$ cat src/rtl/seg_display_ctrl_pkg.sv
// Shared definitions for the seven-segment display controller: FSM states,
// segment glyphs, the MemOrIO base address and the double-dabble adjust step.
package seg_display_ctrl_pkg;

  typedef enum logic [1:0] {
    SEG_IDLE = 2'd0,
    SEG_CONV = 2'd1,
    SEG_DONE = 2'd2
  } seg_state_t;

  localparam logic [31:0] SEG_BASE_ADDR = 32'hFFFF_FC00;
  localparam logic [31:0] OVERFLOW_WORD = 32'hEEEE_EEEE;

  // Glyphs are {dp,g,f,e,d,c,b,a}, active-high.
  localparam logic [7:0] GLYPH_0     = 8'h3F;
  localparam logic [7:0] GLYPH_1     = 8'h06;
  localparam logic [7:0] GLYPH_2     = 8'h5B;
  localparam logic [7:0] GLYPH_3     = 8'h4F;
  localparam logic [7:0] GLYPH_4     = 8'h66;
  localparam logic [7:0] GLYPH_5     = 8'h6D;
  localparam logic [7:0] GLYPH_6     = 8'h7D;
  localparam logic [7:0] GLYPH_7     = 8'h07;
  localparam logic [7:0] GLYPH_8     = 8'h7F;
  localparam logic [7:0] GLYPH_9     = 8'h6F;
  localparam logic [7:0] GLYPH_A     = 8'h77;
  localparam logic [7:0] GLYPH_B     = 8'h7C;
  localparam logic [7:0] GLYPH_C     = 8'h39;
  localparam logic [7:0] GLYPH_D     = 8'h5E;
  localparam logic [7:0] GLYPH_E     = 8'h79;
  localparam logic [7:0] GLYPH_F     = 8'h71;
  localparam logic [7:0] GLYPH_BLANK = 8'h00;

  // A nibble is at most 9 here, so the +3 never carries out of its 4 bits.
  function automatic logic [39:0] bcd_adjust(input logic [39:0] bcd);
    logic [39:0] res;
    res = bcd;
    for (int i = 0; i < 10; i++) begin
      if (bcd[4*i +: 4] >= 4'd5) res[4*i +: 4] = bcd[4*i +: 4] + 4'd3;
    end
    return res;
  endfunction

endpackage

$ cat src/rtl/seg_hex_decoder.sv
// Combinational 4-bit nibble to seven-segment pattern decoder (0-F).
module seg_hex_decoder
  import seg_display_ctrl_pkg::*;
(
  input  logic [3:0] nibble,
  output logic [7:0] code
);

  always_comb begin
    code = GLYPH_BLANK;
    case (nibble)
      4'h0: code = GLYPH_0;
      4'h1: code = GLYPH_1;
      4'h2: code = GLYPH_2;
      4'h3: code = GLYPH_3;
      4'h4: code = GLYPH_4;
      4'h5: code = GLYPH_5;
      4'h6: code = GLYPH_6;
      4'h7: code = GLYPH_7;
      4'h8: code = GLYPH_8;
      4'h9: code = GLYPH_9;
      4'hA: code = GLYPH_A;
      4'hB: code = GLYPH_B;
      4'hC: code = GLYPH_C;
      4'hD: code = GLYPH_D;
      4'hE: code = GLYPH_E;
      4'hF: code = GLYPH_F;
      default: code = GLYPH_BLANK;
    endcase
  end

endmodule

$ cat src/rtl/seg_display_ctrl.sv
// Seven-segment display controller: latches store data, optionally converts it
// to decimal by serial double-dabble, and scans 8 digits onto the board pins.
module seg_display_ctrl
  import seg_display_ctrl_pkg::*;
#(
  parameter int SCAN_DIV  = 100000,
  parameter int CONV_BITS = 32
) (
  input  logic        clk,
  input  logic        rst,
  input  logic        seg_we,
  input  logic [31:0] seg_wdata,
  input  logic        dec_mode,
  output logic        busy,
  output logic [7:0]  seg_an,
  output logic [7:0]  seg_code
);

  localparam int CNT_W = $clog2(SCAN_DIV);
  localparam int BIT_W = $clog2(CONV_BITS + 1);

  seg_state_t           state, state_next;
  logic [31:0]          disp_reg;
  logic [7:0]           blank_mask;
  logic [7:0]           blank_calc;
  logic [39:0]          bcd_reg;
  logic [39:0]          bcd_adj;
  logic [CONV_BITS-1:0] shift_reg;
  logic [BIT_W-1:0]     bit_cnt;
  logic [CNT_W-1:0]     scan_cnt;
  logic [2:0]           idx;
  logic [3:0]           nibble;
  logic [7:0]           glyph;
  logic                 overflow;
  logic                 higher_zero;

  always_ff @(posedge clk or posedge rst) begin
    if (rst) state <= SEG_IDLE;
    else     state <= state_next;
  end

  // Any write overrides the conversion in flight, so the aborted result never commits.
  always_comb begin
    state_next = state;
    busy       = (state != SEG_IDLE);
    case (state)
      SEG_CONV: if (bit_cnt == BIT_W'(CONV_BITS - 1)) state_next = SEG_DONE;
      SEG_DONE: state_next = SEG_IDLE;
      default:  state_next = SEG_IDLE;
    endcase
    if (seg_we) state_next = dec_mode ? SEG_CONV : SEG_IDLE;
  end

  assign bcd_adj  = bcd_adjust(bcd_reg);
  assign overflow = (bcd_reg[39:32] != 8'd0);

  always_comb begin
    blank_calc  = 8'd0;
    higher_zero = 1'b1;
    for (int i = 7; i >= 1; i--) begin
      higher_zero   = higher_zero & (bcd_reg[4*i +: 4] == 4'd0);
      blank_calc[i] = higher_zero;
    end
  end

  always_ff @(posedge clk or posedge rst) begin
    if (rst) begin
      disp_reg   <= 32'd0;
      blank_mask <= 8'd0;
      bcd_reg    <= 40'd0;
      shift_reg  <= '0;
      bit_cnt    <= '0;
    end else if (seg_we) begin
      if (dec_mode) begin
        shift_reg <= seg_wdata[CONV_BITS-1:0];
        bcd_reg   <= 40'd0;
        bit_cnt   <= '0;
      end else begin
        disp_reg   <= seg_wdata;
        blank_mask <= 8'd0;
      end
    end else begin
      case (state)
        SEG_CONV: begin
          bcd_reg   <= {bcd_adj[38:0], shift_reg[CONV_BITS-1]};
          shift_reg <= shift_reg << 1;
          bit_cnt   <= bit_cnt + 1'b1;
        end
        SEG_DONE: begin
          disp_reg   <= overflow ? OVERFLOW_WORD : bcd_reg[31:0];
          blank_mask <= overflow ? 8'd0 : blank_calc;
        end
        default: ;
      endcase
    end
  end

  always_ff @(posedge clk or posedge rst) begin
    if (rst) begin
      scan_cnt <= '0;
      idx      <= 3'd0;
    end else if (scan_cnt == CNT_W'(SCAN_DIV - 1)) begin
      scan_cnt <= '0;
      idx      <= idx + 3'd1;
    end else begin
      scan_cnt <= scan_cnt + 1'b1;
    end
  end

  assign nibble = disp_reg[4*idx +: 4];

  seg_hex_decoder u_decoder (
    .nibble (nibble),
    .code   (glyph)
  );

  // Anode and cathode are registered together so a digit never shows its neighbour's code.
  always_ff @(posedge clk or posedge rst) begin
    if (rst) begin
      seg_an   <= 8'd0;
      seg_code <= 8'd0;
    end else begin
      seg_an   <= blank_mask[idx] ? 8'd0 : (8'd1 << idx);
      seg_code <= glyph;
    end
  end

endmodule

$ cat config.mk
export PLATFORM = asap7
export DESIGN_NAME = seg_display_ctrl
export DESIGN_NICKNAME = d
export VERILOG_FILES = /design/src/rtl/seg_display_ctrl_pkg.sv /design/src/rtl/seg_hex_decoder.sv /design/src/rtl/seg_display_ctrl.sv
export SDC_FILE = /design/constraint.sdc
export NUM_CORES = 1
export LEC_CHECK = 0
export ABC_AREA = 1
export ABC_CLOCK_PERIOD_IN_PS = 318
export BUFFER_PORTS_ARGS = -buffer_cell BUFx4_ASAP7_75t_R
export CORE_ASPECT_RATIO = 0.75
export CORE_MARGIN = 2.5
export CORE_UTILIZATION = 50
export CORNER = BC
export CTS_BUF_LIST = BUFx2_ASAP7_75t_R BUFx4_ASAP7_75t_R BUFx8_ASAP7_75t_R
export CTS_CLUSTER_DIAMETER = 40
export DETAILED_ROUTE_END_ITERATION = 16
export GPL_TIMING_DRIVEN = 0
export PLACE_DENSITY = 0.72
export SYNTH_ARGS = -nofsm -noshare
export SYNTH_HDL_FRONTEND = slang
export SYNTH_SLANG_ARGS = --single-unit
$ cat constraint.sdc
# times in ps, capacitances in fF
create_clock -name clk -period 318 [get_ports clk]
set_input_delay 63.6 -clock clk [delete_from_list [all_inputs] [get_ports clk]]
set_output_delay 63.6 -clock clk [all_outputs]
set_load 2 [all_outputs]
Yosys cells after proc, flatten, opt, wreduce, memory -nomap -nowiden

Memories as Yosys holds them, arrays and structs flattened. A register that Yosys moved wholly into a read port is not among the register bits.
Index checks and enable logic that the tools add are counted.

ROM bits: 112
Word-level logic and storage cells: 98
Flip-flop bits (word level): 156
Bits of input ports: 36
Memories: 1

Reduce and logical (&&, ||, !) cells: 13
Multiplexer cells: 35
Bitwise logic cells: 6
$lt $le $gt $ge: 11
Equal/unequal tests: 7
Shift-type cells: 2
Add/sub/neg operators: 13

Memory list:

| name             | words | width | rd ports | clocked after memory_dff | wr ports | line                  | source |
|---|---|---|---|---|---|---|---|
| (name not given) | 16    | 7     | 1        | 1                        | 0        | seg_hex_decoder.sv:11 | `case (nibble)` |

Operator list:

| kind                                                                         | number |
|---|---|
| 32-bit two-way mux                                                           | 7 |
| 40-bit two-way mux                                                           | 3 |
| 4-bit by 3-bit >= comparator with 1-bit output, second input constant        | 10 |
| 8-bit two-way mux                                                            | 5 |
| 4-bit by 2-bit adder with 4-bit output, second input constant                | 9 |
| 4-bit two-way mux                                                            | 9 |
| 32-bit by 6-bit indexed part select with 4-bit output                        | 1 |
| 4-bit logical NOT                                                            | 7 |
| 6-bit two-way mux                                                            | 3 |
| 17-bit by 1-bit adder with 17-bit output, second input constant              | 1 |
| 17-bit equality test, second input constant                                  | 1 |
| 17-bit two-way mux                                                           | 1 |
| 8-bit nonzero test                                                           | 1 |
| 1-bit by 3-bit << shifter with 8-bit output, first input constant            | 1 |
| 6-bit by 1-bit adder with 6-bit output, second input constant                | 1 |
| 1-bit bitwise AND                                                            | 6 |
| 6-bit by 5-bit equality test with 1-bit output, second input constant        | 1 |
| 2-bit two-way mux                                                            | 3 |
| 2-bit nonzero test                                                           | 3 |
| 3-bit by 4-bit less-than comparator with 1-bit output, second input constant | 1 |
| 2-bit AND reduction                                                          | 2 |
| 3-bit by 1-bit adder with 3-bit output, second input constant                | 1 |
| 3-bit by 2-bit adder with 3-bit output, second input constant                | 1 |
| 1-bit binary-select mux with 3-bit select                                    | 1 |
| other kinds (7)                                                              | 8 |

Longest topological paths before layout

Gate-level depths: netlist of run 1.

Depth in word-level cells: 10
Mapped depth: 10
Mapped depth without buffers: 9

Modules after synthesis

A second synthesis of run 1 with hierarchy kept.

Cell total of the unflattened synthesis: 961
Area, all modules: 130.651 µm²

Modules (own cells, without submodules):

| module           | instances | cells an instance | area an instance (µm²) | sequential area each (µm²) |
|---|---|---|---|---|
| seg_display_ctrl | 1         | 919               | 126.350                | 58.757 |
| seg_hex_decoder  | 1         | 42                | 4.301                  | 0.000 |

Worst setup path before layout of run 1

No wires, ideal clock.

Path kind: register to register
From: reg idx[0]
To: reg seg_an[4]
Required time: 303.1 ps
Setup slack: 118.0 ps
Path buffers: 1
Stages on the path, launching flop included: 8
Period minus slack after synthesis: 200.0 ps
Arrival time: 185.1 ps
Cell sequence: DFFASRHQNx1 > INVx3 > BUFx6f > NOR2x1 > INVx1 > OA22x2 > AND3x1 > AND3x1

Longest elaborated chain between the ends: 3

Ends and longest elaborated chain:

| item                                      | line                    | source |
|---|---|---|
| from (decl)                               | seg_display_ctrl.sv:31  | `logic [2:0] idx;` |
| from (signal assigned)                    | seg_display_ctrl.sv:104 | `idx <= idx + 3'd1;` |
| 1-bit binary-select mux with 3-bit select | seg_display_ctrl.sv:123 | `seg_an <= blank_mask[idx] ? 8'd0 : (8'd1 << idx);` |
| 1-bit two-way mux (implied by the code)   | seg_display_ctrl.sv:123 |  |
| 8-bit two-way mux *                       | seg_display_ctrl.sv:123 |  |
| to (signal assigned)                      | seg_display_ctrl.sv:123 |  |
| to (decl)                                 | seg_display_ctrl.sv:15  | `output logic [7:0] seg_an,` |

Mark *: on every way between the ends. The rest lies on a longest branch, timed or not. The select of a mux whose other input is x is not followed.
A chain may end at the register's enable or synchronous reset.

Final worst setup path of run 1

From: reg idx[0]
To: reg seg_code[3]

Longest elaborated chain between the ends: 1

Ends and longest elaborated chain:

| item                                                  | line                    | source |
|---|---|---|
| 32-bit by 6-bit indexed part select with 4-bit output | seg_display_ctrl.sv:110 | `assign nibble = disp_reg[4*idx +: 4];` |
| to (decl)                                             | seg_display_ctrl.sv:16  | `output logic [7:0] seg_code` |

No other way between the ends.

==> results of run 1 <==
synth_stat cells, types with 7 or more instances:
cell type / number / area (sq um)
INVx1: 172 / 7.52
DFFASRHQNx1: 154 / 58.4
NOR2x1: 98 / 8.57
AND2x2: 90 / 7.87
NAND2x1: 70 / 6.12
OAI21x1: 58 / 6.77
AO221x1: 50 / 7.29
AOI21x1: 32 / 3.73
BUFx2: 32 / 2.33
AO21x1: 31 / 2.71
AND3x1: 23 / 2.01
AO32x1: 20 / 2.33
AO22x1: 18 / 2.36
XOR2x2: 17 / 2.73
NOR2x2: 15 / 2.19
OAI22x1: 12 / 1.75
NAND2x2: 11 / 1.60
OA21x2: 8 / 0.816
AOI22x1: 7 / 1.02
BUFx6f: 7 / 1.02
report_power, final:
| group | switching (mW) | internal, mW |
|---|---|---|
| sequential | 0.0652 | 0.625 |
| combinational | 0.256 | 0.201 |
| clock | 0.330 | 0.274 |
| total | 0.651 | 1.10 |
stage by stage:
stage / area (sq um) / hold WS (ps)
2_1_floorplan: 140 / 35.0
3_3_place_gp: 148 / 36.6
3_5_place_dp: 149 / 37.7
4_1_cts: 155 / 23.3
5_1_grt: 155 / 21.1
6_report: 155 / 21.5
worst max path at each step:
| stage | endpoint | from | slack [ps] |
|---|---|---|---|
| detailed placement | disp_reg[10] | seg_we | 78 |
| floorplan | bcd_reg[0] | rst | 115 |
| CTS | seg_code[3] | idx[0] | 99 |
| global placement | shift_reg[26] | rst | 38 |
| finish | seg_code[3] | idx[0] | 98 |
| global route | seg_code[3] | idx[0] | 89 |
cells by family (layout without fill, tap and decap cells):
group | after synthesis | count (layout)
flops | 154 | 154
compound gates | 238 | 238
simple gates | 323 | 323
other cells | 2 | 155
xor+xnor | 17 | 17
buf+inv | 227 | 312
area by class of cell:
cell class              count  area [sq um]  share of cell area, %
inverters                 178          7.95                   5.14
flip-flops and latches    154          58.4                   37.7
clock inverters            15          2.81                   1.82
plain buffers              49          4.84                   3.13
repair buffers             53          5.85                   3.78
multi-input cells         578          62.2                   40.2
tie cells                 155          6.78                   4.38
well taps                 102          2.97                   1.92
clock buffers              17          2.90                   1.88
metal layers:
| metal | vias up | routed length, um | part of all wire, % | global-route usage (%) |
|---|---|---|---|---|
| M7 | - | 0 | 0 | 0 |
| M1 | 3420 | - | - | - |
| M3 | 601 | 1380 | 48 | 14.9 |
| M2 | 5192 | 1160 | 40 | 18.9 |
| M5 | 5 | 66 | 2.3 | 1.45 |
| M6 | 0 | 4 | 0.14 | 0 |
| M4 | 76 | 282 | 9.7 | 2.23 |
==> Implementation_results.wiki, run 1 <==
{| class="wikitable"
! Metric !! Value
|-
| Xor/xnor cell area share of the yosys netlist || 2.04%
|-
| Clock sink total || 154
|-
| Most instantiated flip-flop cell in the synthesis netlist || DFFASRHQNx1
|-
| H-tree level count || 4
|-
| Row Count || 51
|-
| Number of maximum-capacitance violations || 0
|-
| Starting density of the core || 51.6%
|-
| Total Negative Setup Slacks || 0 ps
|-
| Yosys Warn Count || 2
|-
| Launching point of the worst reg2reg path || idx[0]
|-
| Detailed placement HPWL || 2280 um
|-
| Number of global-route vias before repair || 8109
|-
| Die Span X || 23.9 um
|-
| Root buf cell || BUFx4
|-
| Worst setup slack for register-to-register paths || 98 ps
|-
| Area Growth Syn to Fin || 15.9%
|-
| Boundary Pins || 53
|-
| Worst-case setup slack after placement || 78.2 ps
|-
| Count of input and output buffers || 51
|-
| Highest net fanout along the worst path || 10
|-
| Number of hold buffers added after CTS || 0
|-
| Final hold violation count || 0
|-
| Buf/Inv on CP || 2
|-
| Weighted congestion at the end of routability-driven global placement || 0.584
|-
| Cell mode on critical path || AOI21x1
|-
| Antenna-violating nets left || 0
|-
| Final Instance Count excl. Fillers || 1301
|-
| Cell count along the critical path || 9
|-
| Max-slew violation total from the final report || 0
|-
| Highest-count cells in the layout ignoring fill and taps || INVx1, DFFASRHQNx1, TIEHIx1
|-
| Fillers || 1388
|-
| Power Dens Cells || 11300 nW/um^2
|-
| Die Ht || 19.1 um
|-
| Net total in the final layout || 1222
|-
| Vias per cell || 7.14
|-
| Global-route wire length before repair || 4420 um
|-
| Hold WC Path Type || input pin to async pin
|-
| Setup Fix Bufs, Post-CTS || 0
|-
| Cell count after placement || 1269
|-
| CTS tree || built
|-
| Total routing usage reported by global routing || 7.68%
|-
| Wire length after detailed routing || 2900 um
|-
| Final Skew || 4.46 ps
|-
| Final core utilization || 59.8%
|-
| # resized after CTS || 0
|-
| Vias after detailed routing || 9294
|-
| Area share of fa/ha/maj cells after synthesis || 0%
|-
| Async set-or-reset flop fraction in the synthesized netlist || 100%
|-
| Post-route DRC violation count || 0
|-
| Startpoint Class || flop
|-
| Later-pin clock latency in the skew report || 60 ps
|-
| Average size of a mapped cell || 0.139 sq um
|-
| Worst EP required || 364 ps
|-
| Highest clock rate || 4540 MHz
|-
| Post-route minimum period || 220 ps
|-
| Worst VDD drop || 0.00513 V
|-
| Proportion of layout cells with a drive suffix above 1 || 23.9%
|-
| Post-synthesis instance area || 133 sq um
|-
| Total clock buffers created by CTS || 17
|-
| TritonRoute pass-1 iters || 4
|-
| Remaining global-route overflow || 0
|-
| Worst slew margin || 54.2%
|-
| Slew of the pin with the lowest slew margin || 146 ps
|-
| Arrival time of data at the critical path endpoint || 266 ps
|-
| Library cell contributing the largest single delay on the critical path || DFFASRHQNx1
|-
| CTS Buffer Depth || 2
|-
| Start-to-end type of the worst setup path || flop to flop
|-
| Delay of the slowest cell on the worst path || 60 ps
|-
| Core region area || 259 sq um
|-
| Gate count after technology mapping || 961
|-
| Crit end category || flop
|-
| Flip-flop count of the largest register, all copies and words added || 40
|-
| Clock input transition at the sequential cells of the worst setup and hold paths || 15 ps
|-
| Total inserted antenna cells || 0
|-
| Main combinational cell family by area after synthesis || simple AND/OR/NAND/NOR gates
|-
| Post-layout power || 1.75 mW
|-
| #FFs+latches synth || 154
|-
| Basic-gate share of the synthesized area counting and, or, nand and nor cells || 22.8%
|-
| Distinct cell type count after synthesis || 37
|-
| Die outline area || 457 sq um
|-
| Capture point of the worst reg-to-reg path || seg_code[3]
|-
| Result of the run || finished clean
|-
| Cells traversed along the worst timing path || INVx3, BUFx6f, NOR2x1, OAI21x1, AOI21x1, NOR2x2, AOI21x1, NAND2x1, NAND3x1
|-
| Compound-gate portion of the synthesized area || 21.8%
|-
| Post-route worst setup slack || 98.0 ps
|-
| Proportion of synthesized chip area in sequential cells || 43.8%
|-
| Largest net degree at the start of global routing || 59
|-
| Leak pwr || 77.4 nW
|-
| Most common library cell in the layout ignoring fill and taps || INVx1
|-
| Top Family by Delay on Critical Path || flip-flops
|-
| Fin crit share || 69.2%
|-
| Iteration-0 DRC count of the detailed router || 233
|-
| RSZ-0062 raised after global routing || false
|-
| Register-to-Register Path Depth || 9
|-
| Count of endpoints failing setup in the final report || 0
|-
| Drt wl/cell || 2.23 um
|}
(Power assumes the default switching activity.)
==> run 2, diff against run 1 <==
Settings changed: ABC_CLOCK_PERIOD_IN_PS 318 to 205, PLACE_DENSITY 0.72 to 0.69.
Clock period 318 ps to 205 ps, I/O delays scaled along.
==> run 2 against run 1 <==
Compared with the run above: the run now ends with setup timing unresolved; final area rose by 1.4%; total power rose by 54%; clock skew rose by 0.43 ps; setup slack got worse by 110 ps; non-clock buffer count rose by 28; wire length rose by 1.0%; combinational power rose by 60%; cell count rose by 2.2%; sequential power rose by 55%; sequential share of layout area fell by 0.53 points; count of clock-buffer cells in the layout did not move; sequential cell count did not move; critical endpoint is now seg_code[6].
==> Implementation_results.wiki, run 2 (synthesized netlist as in run 1, its figures left out) <==
{| class="wikitable"
! Metric !! Value
|-
| Net total in the final layout || 1250
|-
| Delay of the slowest cell on the worst path || 44 ps
|-
| Flip-flop count of the largest register, all copies and words added || 40
|-
| Die outline area || 457 sq um
|-
| Sequential Area || 58.4 sq um
|-
| Library cell contributing the largest single delay on the critical path || DFFASRHQNx1
|-
| Most common library cell in the layout ignoring fill and taps || INVx1
|-
| Clock sink total || 154
|-
| Startpoint Class || flop
|-
| Final hold violation count || 0
|-
| Final core utilization || 60.6%
|-
| Root buf cell || BUFx4
|-
| Antenna-violating nets left || 0
|-
| Arrival time of data at the critical path endpoint || 259 ps
|-
| CTS Buffer Depth || 2
|-
| Vias per cell || 7.09
|-
| Detailed placement HPWL || 2290 um
|-
| Top Family by Delay on Critical Path || buffers and inverters
|-
| Worst EP required || 251 ps
|-
| RSZ-0062 raised after global routing || true
|-
| Violated checks || setup timing
|-
| Total routing usage reported by global routing || 7.76%
|-
| Post-route minimum period || 213 ps
|-
| Largest net degree at the start of global routing || 52
|-
| Global-route wire length before repair || 4460 um
|-
| Area of combinational cells with multiple inputs || 62.3 sq um
|-
| Weighted congestion at the end of routability-driven global placement || 0.575
|-
| Hold WC Path Type || input pin to async pin
|-
| Final Skew || 4.89 ps
|-
| Iteration-0 DRC count of the detailed router || 258
|-
| Die Ht || 19.1 um
|-
| Post-route DRC violation count || 0
|-
| Die Span X || 23.9 um
|-
| Vias after detailed routing || 9421
|-
| Clock input transition at the sequential cells of the worst setup and hold paths || 17 ps
|-
| Slew of the pin with the lowest slew margin || 97.5 ps
|-
| Start-to-end type of the worst setup path || flop to flop
|-
| Remaining global-route overflow || 0
|-
| Cells traversed along the worst timing path || BUFx6f, BUFx12f, BUFx12f, BUFx3, NAND2x2, AOI21x1, OAI21x1, NAND2x2, BUFx3, NAND2x1, NAND2x1
|-
| Fin crit share || 104%
|-
| Fillers || 1365
|-
| Worst slew margin || 69.5%
|-
| Area after detailed placement || 149 sq um
|-
| Highest-count cells in the layout ignoring fill and taps || INVx1, DFFASRHQNx1, TIEHIx1
|-
| Number of global-route vias before repair || 8172
|-
| Worst VDD drop || 0.00709 V
|-
| Cell area after layout || 157 sq um
|-
| Count of input and output buffers || 51
|-
| H-tree level count || 4
|-
| Max-slew violation total from the final report || 0
|-
| Proportion of layout cells with a drive suffix above 1 || 25.9%
|-
| Total inserted antenna cells || 0
|-
| Area Growth Syn to Fin || 17.6%
|-
| Buf/Inv on CP || 5
|-
| Count of endpoints failing setup in the final report || 6
|-
| Later-pin clock latency in the skew report || 62 ps
|-
| Wire length after detailed routing || 2930 um
|-
| Boundary Pins || 53
|-
| Highest clock rate || 4700 MHz
|-
| Row Count || 51
|-
| Highest net fanout along the worst path || 6
|-
| Result of the run || finished with violations
|-
| Crit end category || flop
|-
| CTS tree || built
|-
| Number of maximum-capacitance violations || 0
|-
| Power Dens Cells || 17200 nW/um^2
|-
| Total clock buffers created by CTS || 17
|-
| TritonRoute pass-1 iters || 6
|-
| Core region area || 259 sq um
|-
| Post-route worst setup slack || -7.89 ps
|-
| Leak pwr || 80.8 nW
|-
| Starting density of the core || 51.6%
|-
| Drt wl/cell || 2.20 um
|}
run 2: cell types whose count changed in the layout (fill, tap and decap cells not counted), sizes merged:
| cell | before | now |
|---|---|---|
| BUF | 119 | 147 |
| INV | 187 | 190 |
| CKINVDC | 6 | 3 |
run 2: final timing paths:
path	slack (ps)	end	startpoint	cells past startpoint
max	-8	seg_code[6]	idx[0]	11
min	2	scan_cnt[11]	rst	3
max reg2reg	-8	seg_code[6]	idx[0]	11
min reg2reg	38	blank_mask[6]	blank_mask[6]	1
max in group asynchronous	99	shift_reg[20]	rst	5
min in group clk	4	disp_reg[22]	seg_wdata[22]	2
run 2: metrics by stage:
stage          total power, mW  TNS, ps  hold WS (ps)  setup WS, ps  cells
2_1_floorplan             1.66        0          35.0          5.05   1114
3_3_place_gp              1.79    -5649          36.7         -48.6   1267
3_5_place_dp              1.80     -151          36.9         -13.0   1270
4_1_cts                   2.70    -19.2          1.57         -3.19   1315
5_1_grt                   2.79    -67.7         0.423         -11.7   1329
6_report                  2.70    -41.1          2.09         -7.89   1329
run 2: repair_timing:
item,in CTS,in global routing
endpoints found under the hold margin,24,9
setup buffers,10,5
gates resized for setup,2,8
pin swaps,8,13
hold buffers,1,9
endpoints found under the setup margin,23,18
cloned,2,0
run 2: worst min-delay path, cell delays in order:
cell	delay, ps
BUFx2	10
BUFx4	18
INVx3	18
run 2: final cells by class:
class,instances,area share (%)
plain buffers,49,3.19
clock buffers,17,1.85
clock inverters,15,1.29
inverters,178,5.08
multi-input cells,578,39.7
flip-flops and latches,154,37.2
well taps,102,1.90
tie cells,155,4.32
repair buffers,81,5.47
run 2: layer usage:
metal  up-vias  wire length [um]  track usage, %  share of wire (%)
M6           0                 0               0                  0
M1        3476                 -               -                  -
M4          64               304            2.06                 10
M2        5277              1190            19.6                 41
M5           0                70            1.55                2.4
M3         604              1360            14.7                 46
M7           -                 0               0                  0
run 2: report_power, final:
| group | internal [mW] | switching [mW] | leakage (nW) |
|---|---|---|---|
| sequential | 0.969 | 0.0999 | 16.6 |
| combinational | 0.328 | 0.404 | 60.5 |
| clock | 0.416 | 0.486 | 3.59 |
==> run 3, diff against run 2 <==
Settings changed: CORE_UTILIZATION 50 to 35, PLACE_DENSITY 0.69 to unset.
==> run 3 against run 2 <==
Compared with the run above: the run now ends clean; total power grew 1.1%; via count shrank 0.24%; non-clock buffer count shrank 3; final area grew 0.14%; setup slack gained 11 ps; critical endpoint unchanged; largest cell class unchanged.
==> Implementation_results.wiki, run 3 (synthesized netlist as in run 1, its figures left out) <==
{| class="wikitable"
! Metric !! Value
|-
| Result of the run || finished clean
|-
| Highest clock rate || 4940 MHz
|-
| Highest-count cells in the layout ignoring fill and taps || INVx1, DFFASRHQNx1, TIEHIx1
|-
| Delay of the slowest cell on the worst path || 43 ps
|-
| Boundary Pins || 53
|-
| Vias after detailed routing || 9398
|-
| Total inserted antenna cells || 0
|-
| Register-to-Register Path Depth || 10
|-
| Internal power summed over all cells || 1.76 mW
|-
| Global-route wire length before repair || 4680 um
|-
| Clock input transition at the sequential cells of the worst setup and hold paths || 13 ps
|-
| Leak pwr || 81.3 nW
|-
| Number of global-route vias before repair || 8001
|-
| Worst slew margin || 73.3%
|-
| NetSw || 976 uW
|-
| Combinational share of power || 26.7%
|-
| Launching point of the worst reg2reg path || idx[0]
|-
| Total routing usage reported by global routing || 6.24%
|-
| Post-route DRC violation count || 0
|-
| Die Ht || 21.9 um
|-
| Fillers || 1856
|-
| TritonRoute pass-1 iters || 4
|-
| Number of maximum-capacitance violations || 0
|-
| Highest net fanout along the worst path || 11
|-
| Wire length on M2 || 1380 um
|-
| Row Count || 61
|-
| Antenna-violating nets left || 0
|-
| Iteration-0 DRC count of the detailed router || 214
|-
| Fin crit share || 98.7%
|-
| Worst VDD drop || 0.00542 V
|-
| Final core utilization || 42.5%
|-
| Proportion of layout cells with a drive suffix above 1 || 26.0%
|-
| Most common library cell in the layout ignoring fill and taps || INVx1
|-
| Weighted congestion at the end of routability-driven global placement || 0.576
|-
| Post-Route Hold Slack || 12.6 ps
|-
| Final Skew || 4.39 ps
|-
| End point of the critical path || seg_code[6]
|-
| Max-slew violation total from the final report || 0
|-
| Crit end category || flop
|-
| Later-pin clock latency in the skew report || 51 ps
|-
| Largest net degree at the start of global routing || 58
|-
| Clock sink total || 154
|-
| Capture point of the worst reg-to-reg path || seg_code[6]
|-
| Total clock buffers created by CTS || 17
|-
| Clock network power share || 34.0%
|-
| Total length of routed M4 wires || 330 um
|-
| Core region area || 370 sq um
|-
| Starting density of the core || 36.1%
|-
| Flip-flop count of the largest register, all copies and words added || 40
|-
| Number of hold buffers added after CTS || 0
|-
| H-tree level count || 4
|-
| M3 wire length || 1380 um
|-
| Drt wl/cell || 2.34 um
|-
| Start-to-end type of the worst setup path || flop to flop
|-
| Count of input and output buffers || 51
|-
| Count of endpoints failing setup in the final report || 0
|-
| Area Growth Syn to Fin || 17.8%
|-
| Power Dens Cells || 17400 nW/um^2
|-
| Die Span X || 27.5 um
|-
| Die outline area || 604 sq um
|-
| CTS Buffer Depth || 2
|-
| Library cell contributing the largest single delay on the critical path || DFFASRHQNx1
|-
| RSZ-0062 raised after global routing || true
|-
| Arrival time of data at the critical path endpoint || 240 ps
|-
| Remaining global-route overflow || 0
|-
| Startpoint Class || flop
|-
| Final hold violation count || 0
|-
| Root buf cell || BUFx8
|-
| Worst EP required || 242 ps
|-
| Launch point of the worst path || idx[0]
|-
| Hold WC Path Type || input pin to async pin
|-
| Wire length after detailed routing || 3140 um
|-
| Slew of the pin with the lowest slew margin || 85.4 ps
|-
| Cells traversed along the worst timing path || BUFx6f, INVx4, BUFx6f, NOR2x1, OAI21x1, AOI21x1, NOR2x2, NAND3x1, NAND2x1, NAND2x1
|-
| Fraction of power spent switching nets || 35.7%
|-
| Flop pwr share || 39.3%
|-
| Max layer used || M5
|-
| Worst setup slack for register-to-register paths || 3 ps
|-
| Vias per cell || 6.98
|-
| Post-route minimum period || 202 ps
|-
| CTS tree || built
|-
| Detailed placement HPWL || 2460 um
|-
| Cell area after layout || 157 sq um
|-
| Net total in the final layout || 1247
|-
| Area after detailed placement || 150 sq um
|}
run 3: changes by cell type in the layout (fill, tap and decap cells not counted), moves of 2 or more:
cell          delta
BUFx2           -10
BUFx3            +9
BUFx8            +3
CKINVDCx5p33     -3
INVx3            +2
INVx5            -3
run 3: worst min-delay path by stage:
stage / start / end / slack [ps] / cells after the start
after global placement: scan_cnt[0] / scan_cnt[0] / 37 / 0
after floorplan: scan_cnt[0] / scan_cnt[0] / 35 / 0
after detailed placement: scan_cnt[0] / scan_cnt[0] / 37 / 0
after global routing: seg_wdata[21] / disp_reg[21] / 10 / 2
after CTS: seg_wdata[21] / disp_reg[21] / 10 / 2
final: rst / scan_cnt[0] / 13 / 3
run 3: timing repair:
action,CTS,global route
endpoints found under the setup margin,34,17
gates resized for setup,5,10
hold endpoints to repair,0,0
pin swaps,3,17
cloned,1,2
setup buffers,4,17
run 3: layout make-up:
type | count | area [sq um] | area share [%]
Timing Repair Buffer | 78 | 8.44 | 5.37
Tie cell | 155 | 6.78 | 4.31
Clock inverter | 12 | 1.28 | 0.817
Buffer | 49 | 4.90 | 3.12
Multi-Input combinational cell | 578 | 62.4 | 39.7
Inverter | 178 | 7.99 | 5.08
Clock buffer | 20 | 3.40 | 2.16
Sequential cell | 154 | 58.4 | 37.2
Tap cell | 122 | 3.56 | 2.26
run 3: critical path, delay by kind of cell (launching register included):
kind,cells,cell delay [ps]
DFF,1,43
buffers and inverters,3,49
AOI/OAI and AO/OA,2,24
and+or+nand+nor,5,68
run 3: layer usage:
metal | vias to the layer above | track usage, %
M1 | 3470 | -
M2 | 5363 | 16.1
M3 | 495 | 10.9
M4 | 70 | 2.57
M5 | 0 | 1.10
M6 | 0 | 0
M7 | - | 0
run 3: per-stage QoR:
stage | power (mW) | setup slack [ps] | TNS (ps) | std cells
finish | 2.73 | 2.73 | 0 | 1346
global route | 2.83 | -4.99 | -23.1 | 1346
CTS | 2.73 | -0.394 | -0.394 | 1327
detailed placement | 1.80 | -13.5 | -190 | 1290
global placement | 1.80 | -60.7 | -7100 | 1287
floorplan | 1.66 | 5.05 | 0 | 1114
run 3: power by group through the flow:
stage | Clock, mW | Combinational [mW] | Sequential, mW
floorplan | 0 | 0.582 | 1.08
global placement | 0 | 0.701 | 1.09
detailed placement | 0 | 0.714 | 1.09
CTS | 0.944 | 0.716 | 1.07
global route | 0.979 | 0.768 | 1.08
finish | 0.930 | 0.729 | 1.07
